===== config.mk =====
export PLATFORM = asap7
export DESIGN_NAME = branch_sequencer_flat
export DESIGN_NICKNAME = d
export VERILOG_FILES = /design/src/rtl/cpu_pkg.sv /design/src/rtl/branch_sequencer_if.sv /design/src/rtl/branch_sequencer_cond.sv /design/src/rtl/branch_sequencer.sv /design/src/flat_wrapper.sv
export SDC_FILE = /design/constraint.sdc
export NUM_CORES = 1
export LEC_CHECK = 0
export BUFFER_PORTS_ARGS = -buffer_cell BUFx2_ASAP7_75t_R
export CELL_PAD_IN_SITES_DETAIL_PLACEMENT = 0
export CELL_PAD_IN_SITES_GLOBAL_PLACEMENT = 1
export CORE_MARGIN = 1
export CORE_UTILIZATION = 43
export CORNER = BC
export CTS_BUF_LIST = BUFx4_ASAP7_75t_R
export DETAILED_ROUTE_END_ITERATION = 10
export GPL_TIMING_DRIVEN = 0
export HOLD_SLACK_MARGIN = 5.0
export PLACE_DENSITY = 0.88
export SYNTH_ARGS = -nofsm -noshare
export SYNTH_HDL_FRONTEND = slang
export SYNTH_HIERARCHICAL = 1
export SYNTH_MINIMUM_KEEP_SIZE = 0
export SYNTH_SLANG_ARGS = --single-unit

===== constraint.sdc =====
# times in ps, capacitances in fF
create_clock -name clk -period 320 [get_ports clk]
set_clock_uncertainty 5 [all_clocks]
set_input_delay 64 -clock clk [delete_from_list [all_inputs] [get_ports clk]]
set_output_delay 64 -clock clk [all_outputs]
set_load 5 [all_outputs]

===== src/rtl/cpu_pkg.sv =====
// Shared CPU definitions for the branch path: word width, condition codes
// and the sequencer state encoding.
package cpu_pkg;

   localparam int WORD_W = 16;

   localparam logic [3:0] COND_GT  = 4'b0000;
   localparam logic [3:0] COND_LT  = 4'b0001;
   localparam logic [3:0] COND_EQ  = 4'b0010;
   localparam logic [3:0] COND_NE  = 4'b0011;
   localparam logic [3:0] COND_Z   = 4'b0100;
   localparam logic [3:0] COND_NEG = 4'b0101;
   localparam logic [3:0] COND_GTN = 4'b1000;
   localparam logic [3:0] COND_LTN = 4'b1001;
   localparam logic [3:0] COND_EQN = 4'b1010;
   localparam logic [3:0] COND_NEN = 4'b1011;

   typedef enum logic [1:0] {
      RUN   = 2'd0,
      EVAL  = 2'd1,
      FLUSH = 2'd2
   } state_t;

endpackage


===== src/rtl/branch_sequencer_if.sv =====
// Branch request channel from decode to the PC sequencer (valid/ready with operands).
interface branch_sequencer_if;
   import cpu_pkg::*;

   logic              br_valid;
   logic              br_ready;
   logic [3:0]        br_cond;
   logic [WORD_W-1:0] br_rd;
   logic [WORD_W-1:0] br_rs;
   logic [WORD_W-1:0] br_n;
   logic [WORD_W-1:0] br_target;

   modport master (
      output br_valid, br_cond, br_rd, br_rs, br_n, br_target,
      input  br_ready
   );

   modport slave (
      input  br_valid, br_cond, br_rd, br_rs, br_n, br_target,
      output br_ready
   );

endinterface


===== src/rtl/branch_sequencer_cond.sv =====
// Combinational branch condition evaluator; all compares are unsigned 16-bit.
module branch_cond
   import cpu_pkg::*;
(
   input  logic [3:0]        cond,
   input  logic [WORD_W-1:0] rd,
   input  logic [WORD_W-1:0] rs,
   input  logic [WORD_W-1:0] n,
   output logic              taken
);

   always_comb begin
      taken = 1'b0;
      case (cond)
         COND_GT:  taken = (rd >  rs);
         COND_LT:  taken = (rd <  rs);
         COND_EQ:  taken = (rd == rs);
         COND_NE:  taken = (rd != rs);
         COND_Z:   taken = (rd == '0);
         COND_NEG: taken = rd[WORD_W-1];
         COND_GTN: taken = (rd >  n);
         COND_LTN: taken = (rd <  n);
         COND_EQN: taken = (rd == n);
         COND_NEN: taken = (rd != n);
         default:  taken = 1'b0;
      endcase
   end

endmodule


===== src/rtl/branch_sequencer.sv =====
// PC sequencer for conditional jumps: accepts one branch at a time, resolves it
// a cycle later, then redirects the PC and holds flush for FLUSH_CYCLES cycles.
module branch_sequencer
   import cpu_pkg::*;
#(
   parameter logic [WORD_W-1:0] RESET_PC     = 16'h0000,
   parameter int                FLUSH_CYCLES = 2
) (
   input  logic              clk,
   input  logic              reset,
   input  logic              enable,
   branch_sequencer_if.slave br,
   output logic [WORD_W-1:0] pc,
   output logic              taken,
   output logic              flush,
   output logic              busy
);

   localparam logic [3:0] FLUSH_INIT = (FLUSH_CYCLES > 0) ? 4'(FLUSH_CYCLES - 1) : 4'd0;

   state_t            state;
   logic [3:0]        flush_cnt;
   logic [3:0]        cond_p1;
   logic [WORD_W-1:0] rd_p1;
   logic [WORD_W-1:0] rs_p1;
   logic [WORD_W-1:0] n_p1;
   logic [WORD_W-1:0] target_p1;
   logic              hit_p1;

   assign br.br_ready = (state == RUN);
   assign busy        = (state != RUN);

   // stage p1: condition resolved from operands latched at acceptance
   branch_cond u_cond (
      .cond  (cond_p1),
      .rd    (rd_p1),
      .rs    (rs_p1),
      .n     (n_p1),
      .taken (hit_p1)
   );

   always_ff @(posedge clk or posedge reset) begin
      if (reset) begin
         state     <= RUN;
         pc        <= RESET_PC;
         taken     <= 1'b0;
         flush     <= 1'b0;
         flush_cnt <= 4'd0;
         cond_p1   <= 4'd0;
         rd_p1     <= '0;
         rs_p1     <= '0;
         n_p1      <= '0;
         target_p1 <= '0;
      end else begin
         taken <= 1'b0;
         case (state)
            RUN: begin
               if (br.br_valid) begin
                  cond_p1   <= br.br_cond;
                  rd_p1     <= br.br_rd;
                  rs_p1     <= br.br_rs;
                  n_p1      <= br.br_n;
                  target_p1 <= br.br_target;
                  state     <= EVAL;
               end else if (enable) begin
                  pc <= pc + 16'd1;
               end
            end
            EVAL: begin
               if (hit_p1) begin
                  pc    <= target_p1;
                  taken <= 1'b1;
                  if (FLUSH_CYCLES == 0) begin
                     state <= RUN;
                  end else begin
                     state     <= FLUSH;
                     flush     <= 1'b1;
                     flush_cnt <= FLUSH_INIT;
                  end
               end else begin
                  pc    <= pc + 16'd1;
                  state <= RUN;
               end
            end
            FLUSH: begin
               if (flush_cnt == 4'd0) begin
                  state <= RUN;
                  flush <= 1'b0;
               end else begin
                  flush_cnt <= flush_cnt - 4'd1;
               end
            end
            default: begin
               state <= RUN;
               flush <= 1'b0;
            end
         endcase
      end
   end

endmodule


===== src/flat_wrapper.sv =====
// flat-port wrapper written by rule: the top's interface ports become plain ports
module branch_sequencer_flat import cpu_pkg::*;
#(
   parameter logic [WORD_W-1:0] RESET_PC     = 16'h0000,
   parameter int                FLUSH_CYCLES = 2
)
  (clk, reset, enable, pc, taken, flush, busy, br_br_valid, br_br_cond, br_br_rd, br_br_rs, br_br_n, br_br_target, br_br_ready);
  branch_sequencer_if br_i ();
  input  logic clk;
  input  logic reset;
  input  logic enable;
  output logic [WORD_W-1:0] pc;
  output logic taken;
  output logic flush;
  output logic busy;
  input wire logic [$bits(br_i.br_valid)-1:0] br_br_valid;
  input wire logic [$bits(br_i.br_cond)-1:0] br_br_cond;
  input wire logic [$bits(br_i.br_rd)-1:0] br_br_rd;
  input wire logic [$bits(br_i.br_rs)-1:0] br_br_rs;
  input wire logic [$bits(br_i.br_n)-1:0] br_br_n;
  input wire logic [$bits(br_i.br_target)-1:0] br_br_target;
  output wire logic [$bits(br_i.br_ready)-1:0] br_br_ready;
  assign br_i.br_valid = br_br_valid;
  assign br_i.br_cond = br_br_cond;
  assign br_i.br_rd = br_br_rd;
  assign br_i.br_rs = br_br_rs;
  assign br_i.br_n = br_br_n;
  assign br_i.br_target = br_br_target;
  assign br_br_ready = br_i.br_ready;
  branch_sequencer #(.RESET_PC(RESET_PC), .FLUSH_CYCLES(FLUSH_CYCLES)) u_core (.clk(clk), .reset(reset), .enable(enable), .br(br_i), .pc(pc), .taken(taken), .flush(flush), .busy(busy));
endmodule

* Yosys cells after proc, flatten, opt, wreduce, memory -nomap -nowiden
Index checks and enable logic that the tools add are counted.
** Word-level totals
- Bits in read-only memories :: 0
- Latch bits :: 0
- Register bits :: 92
- Output and inout port bits :: 20
- RAM bits :: 0
- Input bits :: 72
- Memories kept :: 0
** Cells by class
- Magnitude comparators :: 4
- Div/mod/pow operators :: 0
- Multipliers :: 0
- Multiplexer cells :: 17
- Equality and inequality tests :: 21
- Reductions and logical operators :: 12
- Shift-type cells :: 0
- Bitwise operators :: 1
- Add/sub/neg operators :: 2
** Operator list (number)
- $mux 16 :: 3
- $eq 16x16->1 :: 2
- $gt 16x16->1 :: 2
- $lt 16x16->1 :: 2
- $ne 16x16->1 :: 2
- $pmux 16 s2 :: 1
- $add 16x1->16 const B :: 1
- $eq 4x4->1 const B :: 4
- $logic_not 16->1 :: 1
- $pmux 1 s10 :: 1
- $reduce_and 3->1 :: 3
- $eq 4x2->1 const B :: 2
- $eq 4x3->1 const B :: 2
- $logic_not 4->1 :: 2
- $mux 4 :: 2
- $ne 2x2->1 const B :: 4
- $pmux 4 s2 :: 1
- $mux 2 :: 3
- $pmux 2 s3 :: 1
- $reduce_bool 2->1 :: 3
- $eq 4x1->1 const B :: 1
- $mux 1 :: 4
- $ne 2x1->1 const B :: 2
- $reduce_and 2->1 :: 2
- 6 further kinds :: 6

* Depth between registers and ports, before layout
- Word-level depth :: 4
- Depth in mapped cells :: 17
- Depth with buffers taken out :: 15

* By module
The synthesis kept the hierarchy.
** By module, submodules not included
- branch_sequencer :: cells an instance 437, instances 1, area each 63.554 um^2
- branch_cond :: cells an instance 138, instances 1, area each 14.420 um^2

* Worst setup path before layout
Ideal clock, no wire load.
- Path kind :: reg-to-reg
- Start point :: register u_core.rd_p1[7]
- End point :: register u_core.pc[9]
- Stages on the path, launching flop included :: 16
- Data arrival time :: 345.5 ps
- Path slack :: -45.5 ps
- Cell sequence :: DFFASRHQNx1 -> INVx1 -> XNOR2x1 -> OA211x2 -> OA211x2 -> OA211x2 -> OA21x2 -> AOI211x1 -> AND5x1 -> OR4x2 -> INVx1 -> OR3x2 -> BUFx2 -> OA211x2 -> AO21x1 -> AOI21x1
** On the way
- Cells in the longest elaborated chain, start to end :: 4
- Elaborated cells between the ends (all ways) :: 12
** Ends and longest elaborated chain
- from (decl) :: RTL line branch_sequencer.sv:24 : logic [WORD_W-1:0] rd_p1;
- from (signal assigned) :: RTL line branch_sequencer.sv:60 : rd_p1 <= br.br_rd;
- $lt 16x16->1 (tied with other cells) :: RTL line branch_sequencer_cond.sv:22 : COND_LTN: taken = (rd < n);
- $pmux 1 s10 * :: RTL line branch_sequencer_cond.sv:14 : case (cond)
- via u_core.hit_p1 :: RTL line branch_sequencer.sv:28 : logic hit_p1;
- $mux 16 * :: RTL line branch_sequencer.sv:70 : if (hit_p1) begin
- $pmux 16 s2 * :: RTL line branch_sequencer.sv:56 : case (state)
- to (signal assigned) :: RTL line branch_sequencer.sv:66 : pc <= pc + 16'd1;
- to (signal assigned) :: RTL line branch_sequencer.sv:71 : pc <= target_p1;
- to (signal assigned) :: RTL line branch_sequencer.sv:81 : pc <= pc + 16'd1;
- to (decl) :: RTL line branch_sequencer.sv:13 : output logic [WORD_W-1:0] pc,
The timed path passes the listed nets; every way through them passes the cells marked *.
A chain may end at the register's enable or synchronous reset.

* Worst setup path after layout
- Start point :: register u_core.rd_p1[7]
- End point :: register u_core.pc[2]
Same word-level chain as after synthesis.

==> impl_metrics.sql <==
INSERT INTO impl_metrics (metric_group, metric, value, unit) VALUES
('run_status', 'status', 'finished, violations left', ''),
('run_status', 'failed_checks', 'setup timing', ''),
('drt', 'via_per_inst', '6.79', ''),
('clock_tree', 'ctsLongestPathBuffers', '2', ''),
('grt', 'grt_max_degree', '45', ''),
('clock_tree', 'tritoncts_num_sinks', '92', ''),
('clock_tree', 'cts_tree', 'done', ''),
('synth', 'post_synth_fa_ha_maj_area_fraction', '1.01', '%'),
('grt', 'globalRouteTotalUtil', '9.04', '%'),
('floorplanning', 'die_x', '15.5', 'um'),
('drt', 'detail_route.wl_per_cell', '1.97', 'um'),
('synth', 'number_of_synthesized_register_bits', '92', ''),
('placement', 'dp_slack', '-52.7', 'ps'),
('floorplanning', 'floorplan.rows', '49', ''),
('clock_tree', 'cts-htree-levels', '3', ''),
('sta', 'final.min_clock_period', '368', 'ps'),
('worst_hold_path', 'hold_class', 'primary input to async pin', ''),
('drt', 'drt.antenna.violating_nets', '0', ''),
('power', 'power.leakage', '47.5', 'nW'),
('drt', 'drt-initial-drc-count', '189', ''),
('placement', 'dp_hpwl', '1350', 'um'),
('sta', 'rsz_0062_raised_after_global_routing', 'yes', ''),
('synth', 'synthSimpleGateAreaFrac', '9.80', '%'),
('synth', 'post_synth_xor_area_fraction', '4.41', '%'),
('clock_tree', 'clk-insertion-delay-late', '50', 'ps'),
('drt', 'finalWirelength', '1760', 'um'),
('floorplanning', 'die_area', '239', 'sq um'),
('sta', 'final_hold_viol_count', '0', ''),
('sta', 'final_min_period_over_clock_period', '115', '%'),
('layout', 'antenna_cells_inserted', '0', ''),
('floorplanning', 'pin_count', '92', ''),
('sta', 'report.final.slew_viol_count', '0', ''),
('run', 'max_cap_violations', '0', ''),
('critical_path', 'cp.required', '351', 'ps'),
('clock_tree', 'cts.clk_slew.worst_paths', '22', 'ps'),
('power', 'worst_ir_drop_vdd', '5690', 'uV'),
('critical_path', 'timing.critical_path.arrival', '400', 'ps'),
('drt', 'drc', '0', ''),
('floorplanning', 'initial_utilization', '44.0', '%'),
('synth', 'synth_cells', '575', ''),
('critical_path', 'worstSetupStartpointType', 'flip-flop', ''),
('clock_tree', 'post_cts_hold_buffer_count', '0', ''),
('layout', 'fin_nets', '862', ''),
('grt', 'first_global_vias', '5726', ''),
('synth', 'mappedNetlistArea', '78.0', 'sq um'),
('synth', 'synth_comb_area_leader', 'compound AO/OA/AOI/OAI gates', ''),
('critical_path', 'slowest_stage', 'DFFASRHQNx1', ''),
('drt', 'vias', '6060', ''),
('clock_tree', 'clockRootBuffer', 'BUFx4', ''),
('critical_path', 'critPathBufInv', '4', ''),
('synth', 'yosys.cell_types.count', '37', ''),
('sta', 'tightest_slew', '68.6', 'ps'),
('critical_path', 'setup.worst_path.class', 'flip-flop to flip-flop', ''),
('drt', 'drt-pass1-iter-count', '4', ''),
('critical_path', 'worst_path_largest_cell_delay', '45', 'ps'),
('synth', 'number_of_warnings_reported_in_the_yosys_synthesis_log', '34', ''),
('floorplanning', 'core', '177', 'sq um'),
('power', 'power.density', '28100', 'nW/um^2'),
('placement', 'final_estimated_routing_congestion_in_global_placement', '0.630', ''),
('sta', 'fmaxAchievable', '2710', 'MHz'),
('clock_tree', 'clock_buffers_created_by_tritoncts', '9', ''),
('layout', 'layout.core_utilization', '54.3', '%'),
('power', 'power_total', '2.70', 'mW'),
('critical_path', 'critical_path_peak_fanout', '8', ''),
('synth', 'synth_compound_gate_area_share', '30.5', '%'),
('synth', 'synth_area_per_cell', '0.136', 'sq um'),
('synth', 'postSynth.asyncResetShare', '100', '%'),
('critical_path', 'crit_path_cell_trace', 'INVx2 -> XNOR2x1 -> OA211x2 -> OA211x2 -> AND4x1 -> AO21x1 -> XNOR2x1 -> AO32x1 -> OR4x2 -> INVx1 -> OR3x2 -> INVx4 -> BUFx6f -> OR4x1 -> OA21x2 -> OAI21x1', ''),
('sta', 'finalWorstSetupSlack', '-48.4', 'ps'),
('grt', 'grt_remaining_overflow', '0', ''),
('sta', 'finalSetupTns', '-839', 'ps'),
('critical_path', 'kind_of_cell_with_the_highest_combined_delay_on_the_critical_path', 'compound AO/OA/AOI/OAI gates', ''),
('sta', 'setup_violations', '22', ''),
('synth', 'synthFlopType', 'DFFASRHQNx1', ''),
('floorplanning', 'fp.dieH', '15.5', 'um'),
('critical_path', 'critPathCaptureType', 'flip-flop', ''),
('grt', 'global_route_wire_length_before_repair', '2790', 'um'),
('layout', 'drive_above_1_share', '39.0', '%'),
('sta', 'slew_headroom', '78.6', '%'),
('layout', 'area.growth.synth_to_final', '23.5', '%'),
('synth', 'synth.yosys.seq_area_share', '44.7', '%'),
('placement', 'io_buffer_count', '91', '');
-- area by class of cell --
type | count | area (sq um)
fill | 963 | 80.9
clock inverter | 7 | 0.612
tie | 92 | 4.02
sequential | 92 | 34.9
inverter | 121 | 5.47
buffer | 28 | 2.41
timing repair buffer | 113 | 9.26
clock buffer | 9 | 0.919
multi-input combinational | 333 | 35.9
tap | 98 | 2.86
-- final timing paths --
path,start,endpoint,slack (ps),cells past startpoint
max,u_core/rd_p1[7]$_DFFE_PP0P_,u_core/pc[2]$_DFFE_PP0P_,-48,16
min reg2reg,u_core/pc[1]$_DFFE_PP0P_,u_core/pc[1]$_DFFE_PP0P_,42,1
max in group asynchronous,reset,u_core/rd_p1[11]$_DFFE_PP0P_,235,3
min in group clk,br_br_n[7],u_core/n_p1[7]$_DFFE_PP0P_,20,2
min,reset,u_core/flush_cnt[2]$_DFFE_PP0P_,15,2
max reg2reg,u_core/rd_p1[7]$_DFFE_PP0P_,u_core/pc[2]$_DFFE_PP0P_,-48,16
-- sequential cells by signal (all words and copies together), names as in the netlist --
signal,count
u_core/rd_p1,16
u_core/n_p1,16
u_core/rs_p1,16
u_core/cond_p1,4
u_core/pc,16
u_core/state,2
u_core/flush,1
u_core/flush_cnt,4
u_core/taken,1
u_core/target_p1,16
-- metrics by stage --
step / instance area (sq um) / hold WS, ps / instances
after floorplan: 82.3 / 37.5 / 666
after global placement: 91.8 / 39.2 / 855
after detailed placement: 92.4 / 40.3 / 857
after CTS: 96.1 / 14.3 / 891
after global routing: 96.3 / 12.9 / 893
final: 96.3 / 14.6 / 893
-- repair_timing --
item	CTS	global route
resized for setup	8	2
setup buffers	17	2
endpoints found under the setup margin	22	22
gates cloned	1	0
pin swaps	5	6
-- logic make-up after synthesis --
logic type / Yosys count
compound gates: 225
xor+xnor: 21
fa+ha+maj: 6
buf+inv: 149
flops: 92
other cells: 1
simple gates: 81
-- placed cells by master, fill, tap and decap left out, types with 4 or more instances in the layout --
cell and n:
AND2x2 13, AND3x1 4, AO21x1 75, AO22x1 6, AO32x1 10, AOI21x1 7, AOI22x1 7, BUFx2 114
BUFx3 18, BUFx4 9, BUFx6f 6, DFFASRHQNx1 92, INVx1 111, INVx2 9, INVx4 4, MAJx2 6
NAND2x1 19, NOR2x1 5, OA211x2 14, OA21x2 84, OAI21x1 8, OAI22x1 5, OR2x2 4, OR3x1 11
OR4x1 8, OR5x1 8, TIEHIx1 92, XNOR2x1 5, XNOR2x2 15
-- synth_stat cells (2+ instances only) --
cell         instances  area share, %
NOR2x1               5           0.56
AOI21x1              7            1.0
AOI211x1             2           0.45
OR3x1               11            1.2
DFFASRHQNx1         92             45
AOI221x1             3           0.79
OA211x2             14            2.1
AND4x1               3           0.39
OA21x2              84             11
OAI22x1              5           0.93
AND3x1               4           0.45
AO32x1              10            1.5
OAI21x1              8            1.2
MAJx2                6            1.0
AO21x1              75            8.4
NAND2x1             19            2.1
AND5x1               3           0.45
XNOR2x1              5            1.1
BUFx2               26            2.4
AOI22x1              7            1.3
AO221x1              2           0.37
OR2x2                4           0.45
AO22x1               6            1.0
INVx1              120            6.7
BUFx3                2           0.22
OR5x1                8            1.2
XNOR2x2             15            3.1
AND2x2              13            1.5
OR4x1                8            1.0
-- routing by layer --
layer / wire (um) / GRT usage (%) / vias up / share of wire, %
M1: - / - / 2281 / -
M2: 639 / 19.6 / 3269 / 36
M3: 871 / 18.2 / 435 / 50
M4: 156 / 2.35 / 75 / 8.9
M5: 91 / 4.13 / 0 / 5.2
M6: 0 / 0 / 0 / 0
M7: 0 / 0 / - / 0
-- where the power goes --
group / leakage (nW) / internal [mW] / switching (mW)
registers: 11.1 / 0.720 / 0.116
clock network: 1.14 / 0.0821 / 0.164
logic: 35.3 / 0.809 / 0.811
(Power assumes the default switching activity.)
